[src/rtl/vga_timing_pkg.sv]
// vga_timing_pkg: mode constants, sync-polarity constants and the
// line/frame total helper shared by the raster timing generator.
package vga_timing_pkg;

  // Sync polarity encodings for the H_POL / V_POL parameters
  localparam int SYNC_ACTIVE_LOW  = 0;
  localparam int SYNC_ACTIVE_HIGH = 1;

  // 640x480 @ 60 Hz, 25.175 MHz pixel clock (25 MHz in practice)
  localparam int VGA640_H_DISPLAY = 640;
  localparam int VGA640_H_FRONT   = 16;
  localparam int VGA640_H_SYNC    = 96;
  localparam int VGA640_H_BACK    = 48;
  localparam int VGA640_V_DISPLAY = 480;
  localparam int VGA640_V_FRONT   = 10;
  localparam int VGA640_V_SYNC    = 2;
  localparam int VGA640_V_BACK    = 33;
  localparam int VGA640_H_POL     = SYNC_ACTIVE_LOW;
  localparam int VGA640_V_POL     = SYNC_ACTIVE_LOW;

  // 800x600 @ 72 Hz, 50 MHz pixel clock
  localparam int SVGA800_H_DISPLAY = 800;
  localparam int SVGA800_H_FRONT   = 56;
  localparam int SVGA800_H_SYNC    = 120;
  localparam int SVGA800_H_BACK    = 64;
  localparam int SVGA800_V_DISPLAY = 600;
  localparam int SVGA800_V_FRONT   = 37;
  localparam int SVGA800_V_SYNC    = 6;
  localparam int SVGA800_V_BACK    = 23;
  localparam int SVGA800_H_POL     = SYNC_ACTIVE_HIGH;
  localparam int SVGA800_V_POL     = SYNC_ACTIVE_HIGH;

  // Full period of one axis (pixels per line or lines per frame)
  function automatic int calc_total(input int display, input int front,
                                    input int sync_w, input int back);
    return display + front + sync_w + back;
  endfunction

endpackage

[src/rtl/vga_axis_counter.sv]
// vga_axis_counter: one raster axis. Counts 0..TOTAL-1 on inc, flags the
// wrap, and decodes the active region and the sync window from the count.
module vga_axis_counter #(
  parameter int CNT_W      = 10,
  parameter int TOTAL      = 800,
  parameter int DISPLAY    = 640,
  parameter int SYNC_START = 656,
  parameter int SYNC_END   = 752
) (
  input  logic             clk_25MHz,
  input  logic             rst,
  input  logic             inc,
  output logic [CNT_W-1:0] cnt,
  output logic             wrap,
  output logic             active,
  output logic             in_sync
);

  logic [CNT_W-1:0] cnt_reg;
  logic [CNT_W-1:0] cnt_next;
  logic             at_last;

  // Compare in 32 bits so a TOTAL of exactly 2^CNT_W still decodes correctly
  assign at_last = (int'(cnt_reg) == TOTAL - 1);
  assign wrap    = inc & at_last;
  assign active  = (int'(cnt_reg) < DISPLAY);
  assign in_sync = (int'(cnt_reg) >= SYNC_START) && (int'(cnt_reg) < SYNC_END);
  assign cnt     = cnt_reg;

  // Next count: advance on inc, return to 0 after the last position
  always_comb begin
    cnt_next = cnt_reg;
    if (inc) begin
      cnt_next = at_last ? '0 : cnt_reg + CNT_W'(1);
    end
  end

  // Position register
  always_ff @(posedge clk_25MHz) begin
    if (rst) begin
      cnt_reg <= '0;
    end else begin
      cnt_reg <= cnt_next;
    end
  end

endmodule

[src/rtl/vga_timing_gen.sv]
// vga_timing_gen: parametrised raster timing generator. All outputs are
// decoded from the h/v counters and registered once, so they describe the
// counter state of the previous enabled cycle and stay mutually aligned.
// Optional feature macro: VGA_TIMING_LOOKAHEAD_EN adds next_x/next_y/
// next_valid, the unregistered decode that leads pixel_x/pixel_y/video_on
// by one cycle (for framebuffer RAMs with a registered read).
module vga_timing_gen
  import vga_timing_pkg::*;
#(
  parameter int H_DISPLAY = VGA640_H_DISPLAY,
  parameter int H_FRONT   = VGA640_H_FRONT,
  parameter int H_SYNC    = VGA640_H_SYNC,
  parameter int H_BACK    = VGA640_H_BACK,
  parameter int V_DISPLAY = VGA640_V_DISPLAY,
  parameter int V_FRONT   = VGA640_V_FRONT,
  parameter int V_SYNC    = VGA640_V_SYNC,
  parameter int V_BACK    = VGA640_V_BACK,
  parameter int H_POL     = VGA640_H_POL,
  parameter int V_POL     = VGA640_V_POL,
  parameter int CNT_W     = 10,
  parameter int FCNT_W    = 16
) (
  input  logic              clk_25MHz,
  input  logic              rst,
  input  logic              en,
  output logic              hsync,
  output logic              vsync,
  output logic              video_on,
  output logic [CNT_W-1:0]  pixel_x,
  output logic [CNT_W-1:0]  pixel_y,
  output logic              line_start,
  output logic              frame_start,
  output logic [FCNT_W-1:0] frame_count
`ifdef VGA_TIMING_LOOKAHEAD_EN
  ,
  output logic [CNT_W-1:0]  next_x,
  output logic [CNT_W-1:0]  next_y,
  output logic              next_valid
`endif
);

  localparam int   H_TOTAL = calc_total(H_DISPLAY, H_FRONT, H_SYNC, H_BACK);
  localparam int   V_TOTAL = calc_total(V_DISPLAY, V_FRONT, V_SYNC, V_BACK);
  localparam logic H_ACT   = (H_POL != 0);
  localparam logic V_ACT   = (V_POL != 0);

  logic [CNT_W-1:0] h_cnt;
  logic [CNT_W-1:0] v_cnt;
  logic             h_wrap;
  logic             v_wrap;
  logic             v_inc;
  logic             h_active;
  logic             v_active;
  logic             h_in_sync;
  logic             v_in_sync;

  assign v_inc = en & h_wrap;

  vga_axis_counter #(
    .CNT_W      (CNT_W),
    .TOTAL      (H_TOTAL),
    .DISPLAY    (H_DISPLAY),
    .SYNC_START (H_DISPLAY + H_FRONT),
    .SYNC_END   (H_DISPLAY + H_FRONT + H_SYNC)
  ) u_h_axis (
    .clk_25MHz (clk_25MHz),
    .rst       (rst),
    .inc       (en),
    .cnt       (h_cnt),
    .wrap      (h_wrap),
    .active    (h_active),
    .in_sync   (h_in_sync)
  );

  vga_axis_counter #(
    .CNT_W      (CNT_W),
    .TOTAL      (V_TOTAL),
    .DISPLAY    (V_DISPLAY),
    .SYNC_START (V_DISPLAY + V_FRONT),
    .SYNC_END   (V_DISPLAY + V_FRONT + V_SYNC)
  ) u_v_axis (
    .clk_25MHz (clk_25MHz),
    .rst       (rst),
    .inc       (v_inc),
    .cnt       (v_cnt),
    .wrap      (v_wrap),
    .active    (v_active),
    .in_sync   (v_in_sync)
  );

  logic [FCNT_W-1:0] frame_cnt_reg;

  // Completed-frame tally; v_wrap only fires on the h wrap of the last line
  always_ff @(posedge clk_25MHz) begin
    if (rst) begin
      frame_cnt_reg <= '0;
    end else if (v_wrap) begin
      frame_cnt_reg <= frame_cnt_reg + FCNT_W'(1);
    end
  end

  logic             hsync_next;
  logic             vsync_next;
  logic             video_on_next;
  logic [CNT_W-1:0] pixel_x_next;
  logic [CNT_W-1:0] pixel_y_next;
  logic             line_start_next;
  logic             frame_start_next;

  // Decode the current counter state into the values the outputs will take
  always_comb begin
    video_on_next    = h_active & v_active;
    hsync_next       = h_in_sync ? H_ACT : ~H_ACT;
    vsync_next       = v_in_sync ? V_ACT : ~V_ACT;
    pixel_x_next     = video_on_next ? h_cnt : '0;
    pixel_y_next     = video_on_next ? v_cnt : '0;
    line_start_next  = (h_cnt == '0);
    frame_start_next = (h_cnt == '0) && (v_cnt == '0);
  end

  logic              hsync_reg;
  logic              vsync_reg;
  logic              video_on_reg;
  logic [CNT_W-1:0]  pixel_x_reg;
  logic [CNT_W-1:0]  pixel_y_reg;
  logic              line_start_reg;
  logic              frame_start_reg;
  logic [FCNT_W-1:0] frame_count_reg;

  // Output stage: capture the decode while enabled, hold (strobes cleared)
  // while paused. frame_count samples the tally here so its step lands on
  // the same cycle as the frame_start that opens the next frame.
  always_ff @(posedge clk_25MHz) begin
    if (rst) begin
      hsync_reg       <= ~H_ACT;
      vsync_reg       <= ~V_ACT;
      video_on_reg    <= 1'b0;
      pixel_x_reg     <= '0;
      pixel_y_reg     <= '0;
      line_start_reg  <= 1'b0;
      frame_start_reg <= 1'b0;
      frame_count_reg <= '0;
    end else if (en) begin
      hsync_reg       <= hsync_next;
      vsync_reg       <= vsync_next;
      video_on_reg    <= video_on_next;
      pixel_x_reg     <= pixel_x_next;
      pixel_y_reg     <= pixel_y_next;
      line_start_reg  <= line_start_next;
      frame_start_reg <= frame_start_next;
      frame_count_reg <= frame_cnt_reg;
    end else begin
      line_start_reg  <= 1'b0;
      frame_start_reg <= 1'b0;
    end
  end

  assign hsync       = hsync_reg;
  assign vsync       = vsync_reg;
  assign video_on    = video_on_reg;
  assign pixel_x     = pixel_x_reg;
  assign pixel_y     = pixel_y_reg;
  assign line_start  = line_start_reg;
  assign frame_start = frame_start_reg;
  assign frame_count = frame_count_reg;

`ifdef VGA_TIMING_LOOKAHEAD_EN
  assign next_x     = pixel_x_next;
  assign next_y     = pixel_y_next;
  assign next_valid = video_on_next;
`endif

endmodule

[config.mk]
export PLATFORM = ihp-sg13g2
export DESIGN_NAME = vga_timing_gen
export DESIGN_NICKNAME = d
export VERILOG_FILES = /design/src/rtl/vga_timing_pkg.sv /design/src/rtl/vga_axis_counter.sv /design/src/rtl/vga_timing_gen.sv
export SDC_FILE = /design/constraint.sdc
export NUM_CORES = 1
export LEC_CHECK = 0
export BUFFER_PORTS_ARGS = -buffer_cell sg13g2_buf_4
export CAP_MARGIN = 25
export CORE_MARGIN = 22
export CORE_UTILIZATION = 52
export CTS_CLUSTER_DIAMETER = 120
export DETAILED_ROUTE_END_ITERATION = 12
export PLACE_DENSITY = 0.78
export SETUP_SLACK_MARGIN = 0.3
export SLEW_MARGIN = 30
export SYNTH_ARGS = -nofsm -noshare
export SYNTH_HDL_FRONTEND = slang
export SYNTH_SLANG_ARGS = --single-unit
[constraint.sdc]
create_clock -name clk_25MHz -period 1.35 [get_ports clk_25MHz]
set_input_delay 0.2025 -clock clk_25MHz [delete_from_list [all_inputs] [get_ports clk_25MHz]]
set_output_delay 0.2025 -clock clk_25MHz [all_outputs]
set_load 0.02 [all_outputs]
==> metrics, run 1 <==
critical path data required time between 1.5 and 2 ns; GRT Overall Usage under 10%; flop2flop setup slack between 0.1 and 0.15 ns; worst-case clock buffer depth 2; Cell Rows 29; initial antenna violation count 0; WHS Endpoint frame_cnt_reg[15]$_SDFFE_PP0P_; Post-DP HPWL about 9 mm; fin nets 550; Slew @ Worst Pin between 0.2 and 0.25 ns; worst min path class input port to flip-flop; Startpoint Class flip-flop; HP Start rst; First DRT Iteration DRCs roughly 150; first-pass GRT wire length between 15 and 20 mm; Setup crit end kind flip-flop; Max Slew Vio Count 0; synth cell count leaders 76 x dfrbpq_1, 44 x nand2_1, 44 x nor2_1; Metal2 Routed Length 7.25 mm; Max Cap Viol 0; Final Hold Vio Count 0; ys flop type dfrbpq_1; Post-Route WL ~12 mm; post-synth top area share approximately three fifths; fmax around 810 MHz; Synth area leader dfrbpq_1; CP Class flip-flop to flip-flop; reg2reg path depth 7; outcome finished, violations left; vias in the first global route between 3000 and 4000; clk slew on worst S/H paths ~0.030 ns; RSZ-0062 raised after global routing true; DR vias/cell 5.52; Distinct cells, synth 32; Worst-Skew Late Latency about 0.34 ns; DR pass1 iterations 4; Root Driver buf_4; Syn Area/Cell roughly 18 µm²; final setup vio count 0; tapcell count 0; worst vdd ir between 0.009 and 0.01 V; DR WL Metal4 approximately 300 µm; initial core utilization 52.7%; number of H-tree levels 4; final worst-path cycle share approximately 91%; fin crit period between 1 and 1.5 ns; routability cong. 0.476; largest net degree at the start of global routing 17; FF+latch count, synth 76; CTS tree done; crit path max fanout 4; failing checks max-fanout violations; ant diodes 0; Hold Slack 0.138 ns; synthesized area roughly 6400 µm²; grt ovf 0; DR DRC count 0; post-synthesis instance total 360; Metal3 routed WL between 4 and 5 mm; Power Dens Cells about 560 nW/µm²; worst hold path depth 3; CTS buffer count 17; Critical Path AT about 1.5 ns; die area around 24000 µm²; routed length per instance approximately 22 µm; Die Ht between 150 and 200 µm; most common cell in the netlist dfrbpq_1; Fin Setup TNS 0 ns; Max-Slew Margin vs Limit 91.7%; max-fanout violation count 1; share of layout cells above drive strength 1 between 10% and 20%; total power 4.81 mW; Crit Reg-Reg Endpoint u_v_axis.cnt[3]$_SDFFE_PP0P_; worst r2r src u_v_axis.cnt[5]$_SDFFE_PP0P_; utilization after layout 71.3%; routed vias slightly above 3000; Area contributors post-synth dfrbpq_1 58%, nand2_1 5.0%, nor2_1 5.0%; Die Span X between 150 and 200 µm; IO buf count 42; Top Metal Used Metal5; area grow syn2layout 35.3%; Ys Warns 1; Clock Skew 0.00588 ns; Ports 44; core area approximately 12000 µm²; Lkg Pwr 269 nW; clock sinks 76; Routed Antenna Nets 0; sequential area share after synthesis between 50% and 60%
-- worst max path at each step --
stage	startpoint	to	depth (start not counted)
after floorplan	u_v_axis.cnt[5]$_SDFFE_PP0P_	frame_cnt_reg[11]$_SDFFE_PP0P_	6
after global placement	en	frame_cnt_reg[10]$_SDFFE_PP0P_	8
after detailed placement	en	frame_cnt_reg[6]$_SDFFE_PP0P_	8
after CTS	u_h_axis.cnt[1]$_SDFFE_PP0P_	frame_cnt_reg[5]$_SDFFE_PP0P_	8
after global routing	u_v_axis.cnt[9]$_SDFFE_PP0P_	frame_cnt_reg[10]$_SDFFE_PP0P_	7
final	u_v_axis.cnt[5]$_SDFFE_PP0P_	u_v_axis.cnt[3]$_SDFFE_PP0P_	7
-- cell families after synthesis --
kind of cell | Yosys count | synth area share [%]
DFF | 76 | 58.4
muxes | 1 | 0.284
other | 2 | 0.227
buffers and inverters | 29 | 3.33
and+or+nand+nor | 163 | 22.8
AOI/OAI and AO/OA | 68 | 10.3
xor gates and xnor gates | 21 | 4.78
-- final cells by class --
class	instances	area, µm²
tie cells	77	559
flip-flops and latches	76	3740
multi-input cells	253	2530
inverters	7	38.1
repair buffers	115	1290
fillers	555	3470
clock inverters	4	21.8
clock buffers	26	457
-- worst max-delay path: stages, from the launching register on --
cell      delay, ns
dfrbpq_2       0.19
or4_1          0.24
nor3_1         0.17
buf_1          0.13
nand4_1        0.16
buf_1          0.12
nand2b_2       0.07
nor2_1         0.05
-- metal layers --
metal   vias to the layer above  global-route usage (%)
Metal5                        -                       0
Metal4                       10                   0.212
Metal3                       84                    9.75
Metal2                     1372                    20.0
Metal1                     1614                       -
-- timing repair --
action,4_1_cts,5_1_grt
hold buffers,0,0
setup endpoints to repair,52,53
pin swaps,21,15
resized for setup,25,20
setup buffers,14,7
-- power by group --
part	internal, mW	switching (mW)
clock network	0.976	0.624
registers	3.06	0.00531
logic	0.0447	0.0987
-- per-stage QoR --
stage               std cells  area, µm²  setup WS (ns)
global placement          507       7780         0.0521
finish                    558       8630          0.116
global route              558       8630         0.0195
floorplan                 435       6990          0.163
CTS                       551       8480          0.128
detailed placement        507       7780         0.0320
-- placed cells by master (no fill, tap or decap), types with 8 or more instances in the layout --
| cell type | synthesis | final |
|---|---|---|
| or3_1 | 11 | 11 |
| a22oi_1 | 19 | 19 |
| dfrbpq_1 | 76 | 68 |
| nand3_1 | 13 | 13 |
| nand2_1 | 44 | 42 |
| buf_2 | 4 | 12 |
| xor2_1 | 16 | 16 |
| dfrbpq_2 | 0 | 8 |
| a21oi_1 | 31 | 27 |
| inv_1 | 7 | 11 |
| nor2_1 | 44 | 44 |
| buf_4 | 1 | 45 |
| nand4_1 | 13 | 13 |
| o21ai_1 | 17 | 17 |
| buf_8 | 0 | 23 |
| tiehi | 1 | 76 |
| buf_1 | 17 | 61 |
Power figures use the tool's default switching activity.
==> inputs of run 2 (changes only) <==
--- a/config.mk
+++ b/config.mk
@@ -8,10 +8,9 @@
 export BUFFER_PORTS_ARGS = -buffer_cell sg13g2_buf_4
 export CAP_MARGIN = 25
 export CORE_MARGIN = 22
-export CORE_UTILIZATION = 52
+export CORE_UTILIZATION = 28
 export CTS_CLUSTER_DIAMETER = 120
 export DETAILED_ROUTE_END_ITERATION = 12
-export PLACE_DENSITY = 0.78
 export SETUP_SLACK_MARGIN = 0.3
 export SLEW_MARGIN = 30
 export SYNTH_ARGS = -nofsm -noshare
==> metrics, run 2 (synthesized netlist as in run 1, its figures left out) <==
Post-DP HPWL 9.47 mm (was 8.92 mm); DR DRC count 0 (unchanged); Metal3 routed WL 5.01 mm (was 4.59 mm); worst vdd ir 0.0118 V (was 0.00984 V); Max-Slew Margin vs Limit 92.0% (was 91.7%); area grow syn2layout 45.3% (was 35.3%); DP Area 7830 µm² (was 7780 µm²); fmax 804 MHz (was 811 MHz); Hold Buf Count CTS 0 (unchanged); clk slew on worst S/H paths 0.03 ns (about the same); share of layout cells above drive strength 1 20.3% (was 19.0%); outcome finished, violations left (unchanged); Comb pwr share 2.6% (was 3.0%); critical path data required time 1.51 ns (was 1.57 ns); Power Dens Cells 632 nW/µm² (was 557 nW/µm²); Die Span X 195 µm (was 155 µm); worst-case clock buffer depth 2 (unchanged); largest net degree at the start of global routing 17 (unchanged); initial antenna violation count 0 (unchanged); internal power 4.98 mW (was 4.08 mW); max-fanout violation count 1 (unchanged); GRT Overall Usage 4.76% (was 7.16%); CTS buffer count 17 (unchanged); Hold Slack 0.203 ns (was 0.138 ns); Fin Setup TNS 0 ns (unchanged); final worst-path cycle share 92.1% (was 91.4%); Critical Path AT 1.41 ns (was 1.45 ns); Max Cap Viol 0 (unchanged); routed length per instance 22.5 µm (was 21.9 µm); fin cells 582 (was 558); multi-input logic area 2530 µm² (about the same); Lkg Pwr 867 nW (was 269 nW); IO buf count 42 (unchanged); crit-path max cell delay 0.19 ns (was 0.24 ns); Slew @ Worst Pin 0.202 ns (was 0.208 ns); Placed Instances 510 (was 507); Startpoint Class flip-flop (unchanged); total power 5.86 mW (was 4.81 mW); Final Hold Vio Count 0 (unchanged); Clock Skew 0.0116 ns (was 0.00588 ns); Ports 44 (unchanged); DR pass1 iterations 4 (unchanged); routability cong. 0.491 (was 0.476); clock sinks 76 (unchanged); Cell Rows 39 (was 29); RSZ-0062 raised after global routing true (unchanged); CP Class flip-flop to flip-flop (unchanged); tapcell count 0 (unchanged); most frequent cells in the layout 76 x buf_1, 76 x tiehi, 66 x dfrbpq_1, 47 x buf_4, 43 x nor2_1 (was 76 x tiehi, 68 x dfrbpq_1, 61 x buf_1, 45 x buf_4, 44 x nor2_1); routed vias 3039 (was 3080); HP Start rst (unchanged); Setup crit end kind flip-flop (unchanged); Sw Ratio 15.0% (was 15.2%); Flop pwr share 52.3% (was 63.7%); Routed Antenna Nets 0 (unchanged); reg2reg path depth 8 (was 7); WHS Endpoint frame_count[4]$_SDFFE_PP0P_ (was frame_cnt_reg[15]$_SDFFE_PP0P_); fin nets 573 (was 550); core area 22200 µm² (was 12100 µm²); Top Metal Used Metal4 (was Metal5); Die Ht 195 µm (was 155 µm); crit path max fanout 8 (was 4); number of H-tree levels 4 (unchanged); worst min path class input port to flip-flop (unchanged); final setup vio count 0 (unchanged); Design Area, Final 9270 µm² (was 8630 µm²); CTS tree done (unchanged); DR WL Metal4 281 µm (was 301 µm); worst hold path depth 3 (unchanged); cells along the critical path nand4_1 -> buf_1 -> buf_1 -> nor2_1 -> nand4_1 -> buf_4 -> or3_1 -> a21oi_1 (was or4_1 -> nor3_1 -> buf_1 -> nand4_1 -> buf_1 -> nand2b_2 -> nor2_1); Worst-Skew Late Latency 0.30 ns (was 0.34 ns); flop2flop setup slack 0.11 ns (was 0.12 ns); Metal2 Routed Length 7.77 mm (was 7.25 mm); first-pass GRT wire length 20.6 mm (was 19.4 mm); failing checks max-fanout violations (unchanged); CP max-delay cell dfrbpq_2 (was or4_1); Root Driver buf_8 (was buf_4); initial core utilization 28.7% (was 52.7%); Crit Reg-Reg Endpoint frame_cnt_reg[4]$_SDFFE_PP0P_ (was u_v_axis.cnt[3]$_SDFFE_PP0P_); DR vias/cell 5.22 (was 5.52); ant diodes 0 (unchanged); fin crit period 1.24 ns (was 1.23 ns); Clk pwr share 45.1% (was 33.3%); First DRT Iteration DRCs 153 (was 149); die area 38000 µm² (was 24000 µm²); worst r2r src frame_cnt_reg[0]$_SDFFE_PP0P_ (was u_v_axis.cnt[5]$_SDFFE_PP0P_); Post-Route WL 13.1 mm (was 12.2 mm); Sw Pwr 0.882 mW (was 0.728 mW); Filler Cells Inserted 1364 (was 555); grt ovf 0 (unchanged); register area 3740 µm² (about the same); vias in the first global route 3098 (was 3082); Max Slew Vio Count 0 (unchanged)
## run 2: cell types whose count changed in the layout (fill, tap and decap cells not counted), sizes merged
cell,before,now
buf,141,165
## run 2: worst max-delay path, delay by kind of cell (launching register included)
| family | cells | cell delay [ns] |
|---|---|---|
| flops | 1 | 0.19 |
| compound gates | 1 | 0.08 |
| buf+inv | 3 | 0.31 |
| simple gates | 4 | 0.53 |
## run 2: worst max-delay path by stage
stage	start	to	slack (ns)	depth (start not counted)
4_1_cts	u_v_axis.cnt[0]$_SDFFE_PP0P_	frame_cnt_reg[11]$_SDFFE_PP0P_	0.10	7
6_report	frame_cnt_reg[0]$_SDFFE_PP0P_	frame_cnt_reg[4]$_SDFFE_PP0P_	0.11	8
5_1_grt	u_h_axis.cnt[2]$_SDFFE_PP0P_	frame_cnt_reg[4]$_SDFFE_PP0P_	0.01	7
3_3_place_gp	u_v_axis.cnt[9]$_SDFFE_PP0P_	frame_cnt_reg[15]$_SDFFE_PP0P_	0.03	6
3_5_place_dp	u_v_axis.cnt[9]$_SDFFE_PP0P_	frame_cnt_reg[11]$_SDFFE_PP0P_	-0.01	7
2_1_floorplan	u_v_axis.cnt[5]$_SDFFE_PP0P_	frame_cnt_reg[11]$_SDFFE_PP0P_	0.16	6
## run 2: stage by stage
step,utilization [%],worst slack (ns)
2_1_floorplan,-,0.163
3_3_place_gp,35.2,0.0306
3_5_place_dp,35.2,-0.0103
4_1_cts,40.9,0.102
5_1_grt,41.7,0.00968
6_report,41.7,0.107
## run 2: layout make-up
cell class	count	area share, %
Timing Repair Buffer	138	16.9
Sequential cell	76	40.4
Inverter	7	0.411
Clock inverter	4	0.235
Multi-Input combinational cell	253	27.2
Clock buffer	27	8.87
Tie cell	77	6.03
## run 2: per-layer routing
layer	GRT usage [%]	vias to the layer above
Metal1	-	1667
Metal2	13.1	1313
Metal3	6.71	59
Metal4	0	0
Metal5	0	-
## run 2: repair_timing
action | 4_1_cts | 5_1_grt
pin swaps | 21 | 9
resized for setup | 37 | 23
endpoints found under the setup margin | 53 | 60
endpoints found under the hold margin | 0 | 0
setup buffers | 33 | 8
## run 2: power by group through the flow
stage	Sequential [mW]	Combinational, mW	Clock [mW]
after floorplan	3.10	0.0791	0
after global placement	3.09	0.135	0
after detailed placement	3.09	0.137	0
after CTS	3.07	0.143	2.69
after global routing	3.07	0.170	2.79
final	3.07	0.152	2.64
==> inputs of run 3 (changes only) <==
--- a/config.mk
+++ b/config.mk
@@ -5,6 +5,7 @@
 export SDC_FILE = /design/constraint.sdc
 export NUM_CORES = 1
 export LEC_CHECK = 0
+export ABC_AREA = 1
 export BUFFER_PORTS_ARGS = -buffer_cell sg13g2_buf_4
 export CAP_MARGIN = 25
 export CORE_MARGIN = 22
==> metrics, run 3 <==
outcome finished, violations left (unchanged); failing checks max-fanout violations (unchanged); Design Area, Final 9390 µm² (was 9270 µm²); sequential area share after synthesis 59.2% (was 58.4%); final setup vio count 0 (unchanged); flop2flop setup slack 0.07 ns (was 0.11 ns); Ys Warns 1 (unchanged); Final Hold Vio Count 0 (unchanged); most common cell in the netlist dfrbpq_1 (unchanged); routability cong. 0.496 (was 0.491); most frequent cells in the layout 81 x buf_1, 76 x tiehi, 60 x dfrbpq_1, 44 x nor2_1, 42 x buf_4 (was 76 x buf_1, 76 x tiehi, 66 x dfrbpq_1, 47 x buf_4, 43 x nor2_1); worst-case clock buffer depth 2 (unchanged); Setup crit end kind flip-flop (unchanged); number of H-tree levels 4 (unchanged); initial antenna violation count 0 (unchanged); clock sinks 76 (unchanged); RSZ-0062 raised after global routing true (unchanged); most common cell after layout, fill and taps aside buf_1; Distinct cells, synth 25 (was 32); Critical Path AT 1.46 ns (was 1.41 ns); CP Class flip-flop to flip-flop (unchanged); Lkg Pwr 860 nW (was 867 nW); GRT Overall Usage 4.83% (was 4.76%); Max-Slew Margin vs Limit 89.5% (was 92.0%); reg2reg path depth 13 (was 8); HP Start rst (unchanged); Filler Cells Inserted 1318 (was 1364); grt ovf 0 (unchanged); DP Area 7630 µm² (was 7830 µm²); tapcell count 0 (unchanged); critical path data required time 1.52 ns (was 1.51 ns); ys flop type dfrbpq_1 (unchanged); initial core utilization 28.5% (was 28.7%); utilization after layout 42.5% (was 41.7%); worst r2r src u_h_axis.cnt[0]$_SDFFE_PP0P_ (was frame_cnt_reg[0]$_SDFFE_PP0P_); CTS buffer count 17 (unchanged); First DRT Iteration DRCs 168 (was 153); Area contributors post-synth dfrbpq_1 59%, nor2_1 6.7%, a21oi_1 4.2% (was dfrbpq_1 58%, nand2_1 5.0%, nor2_1 5.0%); Root Driver buf_8 (unchanged); DR DRC count 0 (unchanged); Hold Slack 0.0784 ns (was 0.203 ns); synth cell count leaders 76 x dfrbpq_1, 58 x nor2_1, 40 x inv_1 (was 76 x dfrbpq_1, 44 x nand2_1, 44 x nor2_1); Post-Place Setup Slack 0.0505 ns (was -0.0103 ns); fin nets 596 (was 573); die area 37600 µm² (was 38000 µm²); Worst-Skew Late Latency 0.30 ns (about the same); Ports 44 (unchanged); Die Span X 194 µm (was 195 µm); clk slew on worst S/H paths 0.03 ns (about the same); Max Slew Vio Count 0 (unchanged); synthesized area 6290 µm² (was 6380 µm²); Cell Rows 39 (unchanged); routed length per instance 21.7 µm (was 22.5 µm); worst min path class input port to flip-flop (unchanged); post-synthesis instance total 376 (was 360); ant diodes 0 (unchanged); worst hold path depth 2 (was 3); routed vias 3189 (was 3039); Power Dens Cells 634 nW/µm² (was 632 nW/µm²); Synth area leader dfrbpq_1 (unchanged); crit path max fanout 2 (was 8); DR vias/cell 5.26 (was 5.22); worst vdd ir 0.00942 V (was 0.0118 V); area grow syn2layout 49.2% (was 45.3%); Max Cap Viol 0 (unchanged); Crit Reg-Reg Endpoint u_v_axis.cnt[0]$_SDFFE_PP0P_ (was frame_cnt_reg[4]$_SDFFE_PP0P_); fmax 779 MHz (was 804 MHz); post-synth top area share 59.2% (was 58.4%); Die Ht 194 µm (was 195 µm); Hold Buf Count CTS 0 (unchanged); FF+latch count, synth 76 (unchanged); Syn Area/Cell 16.7 µm² (was 17.7 µm²); setup ws final 0.0655 ns (was 0.107 ns); Routed Antenna Nets 0 (unchanged); Post-DP HPWL 8.96 mm (was 9.47 mm); WHS Endpoint u_h_axis.cnt[8]$_SDFFE_PP0P_ (was frame_count[4]$_SDFFE_PP0P_); fin crit period 1.28 ns (was 1.24 ns); max-fanout violation count 1 (unchanged); first-pass GRT wire length 20.4 mm (was 20.6 mm); CTS tree done (unchanged); IO buf count 42 (unchanged); DR pass1 iterations 4 (unchanged); largest net degree at the start of global routing 17 (unchanged); vias in the first global route 3143 (was 3098); final worst-path cycle share 95.1% (was 92.1%); share of layout cells above drive strength 1 29.4% (was 20.3%); Startpoint Class flip-flop (unchanged); Post-Route WL 13.2 mm (was 13.1 mm); Clock Skew 0.00497 ns (was 0.0116 ns); core area 22100 µm² (was 22200 µm²); Slew @ Worst Pin 0.262 ns (was 0.202 ns)
run 3: worst max-delay path by stage:
stage	start	end	slack, ns	depth (start not counted)
2_1_floorplan	u_h_axis.cnt[1]$_SDFFE_PP0P_	u_v_axis.cnt[9]$_SDFFE_PP0P_	0.16	12
3_3_place_gp	u_v_axis.cnt[4]$_SDFFE_PP0P_	frame_cnt_reg[9]$_SDFFE_PP0P_	0.08	7
3_5_place_dp	u_v_axis.cnt[6]$_SDFFE_PP0P_	pixel_y[8]$_SDFFE_PP0P_	0.05	10
4_1_cts	u_v_axis.cnt[6]$_SDFFE_PP0P_	frame_cnt_reg[3]$_SDFFE_PP0P_	0.10	8
5_1_grt	u_h_axis.cnt[0]$_SDFFE_PP0P_	u_v_axis.cnt[0]$_SDFFE_PP0P_	-0.05	13
6_report	u_h_axis.cnt[0]$_SDFFE_PP0P_	u_v_axis.cnt[0]$_SDFFE_PP0P_	0.07	13
run 3: power by group:
part           internal, mW  switching (mW)
clock                  1.87           0.789
combinational        0.0702           0.121
sequential             3.09          0.0140
total                  5.03           0.925
run 3: routing by layer:
metal | routed length [µm] | global-route usage [%] | vias to the layer above
Metal1 | - | - | 1694
Metal2 | 7070 | 12.2 | 1397
Metal3 | 5540 | 7.58 | 98
Metal4 | 556 | 0.0605 | 0
Metal5 | 0 | 0 | -
run 3: what timing repair did:
action / in CTS / in global routing
pin swaps: 32 / 28
endpoints found under the setup margin: 47 / 51
setup buffers: 50 / 12
resized for setup: 59 / 38
run 3: logic make-up (layout without fill, tap and decap cells):
family / after synthesis / after routing / share of synthesized area, %
AOI/OAI and AO/OA: 68 / 68 / 10.3
xor gates and xnor gates: 11 / 11 / 2.54
other: 2 / 77 / 0.231
and+or+nand+nor: 161 / 161 / 22.1
DFF: 76 / 76 / 59.2
buffers and inverters: 58 / 213 / 5.60
run 3: cell type report:
| cell class | count | area, µm² | area share (%) |
|---|---|---|---|
| tie | 77 | 559 | 5.95 |
| clock inverter | 4 | 21.8 | 0.232 |
| sequential | 76 | 3750 | 40.0 |
| timing repair buffer | 139 | 1490 | 15.9 |
| clock buffer | 28 | 829 | 8.83 |
| multi-input combinational | 240 | 2480 | 26.4 |
| inverter | 42 | 254 | 2.71 |
run 3: through the flow:
stage	instances	total power [mW]	TNS [ns]
3_5_place_dp	512	3.30	0
6_report	606	5.96	0
3_3_place_gp	512	3.30	0
5_1_grt	606	6.11	-0.152
2_1_floorplan	451	3.22	0
4_1_cts	594	6.00	0
run 3: worst max-delay path, cell delays in order (launching register included):
cell and delay (ns):
dfrbpq_2 0.19, nand3_1 0.12, nor2_2 0.09, nand2_2 0.07, nor2_2 0.07, nand2_2 0.08
buf_1 0.09, buf_1 0.06, buf_1 0.06, buf_1 0.06, buf_1 0.06, buf_1 0.07
xor2_1 0.10, nor2_1 0.06
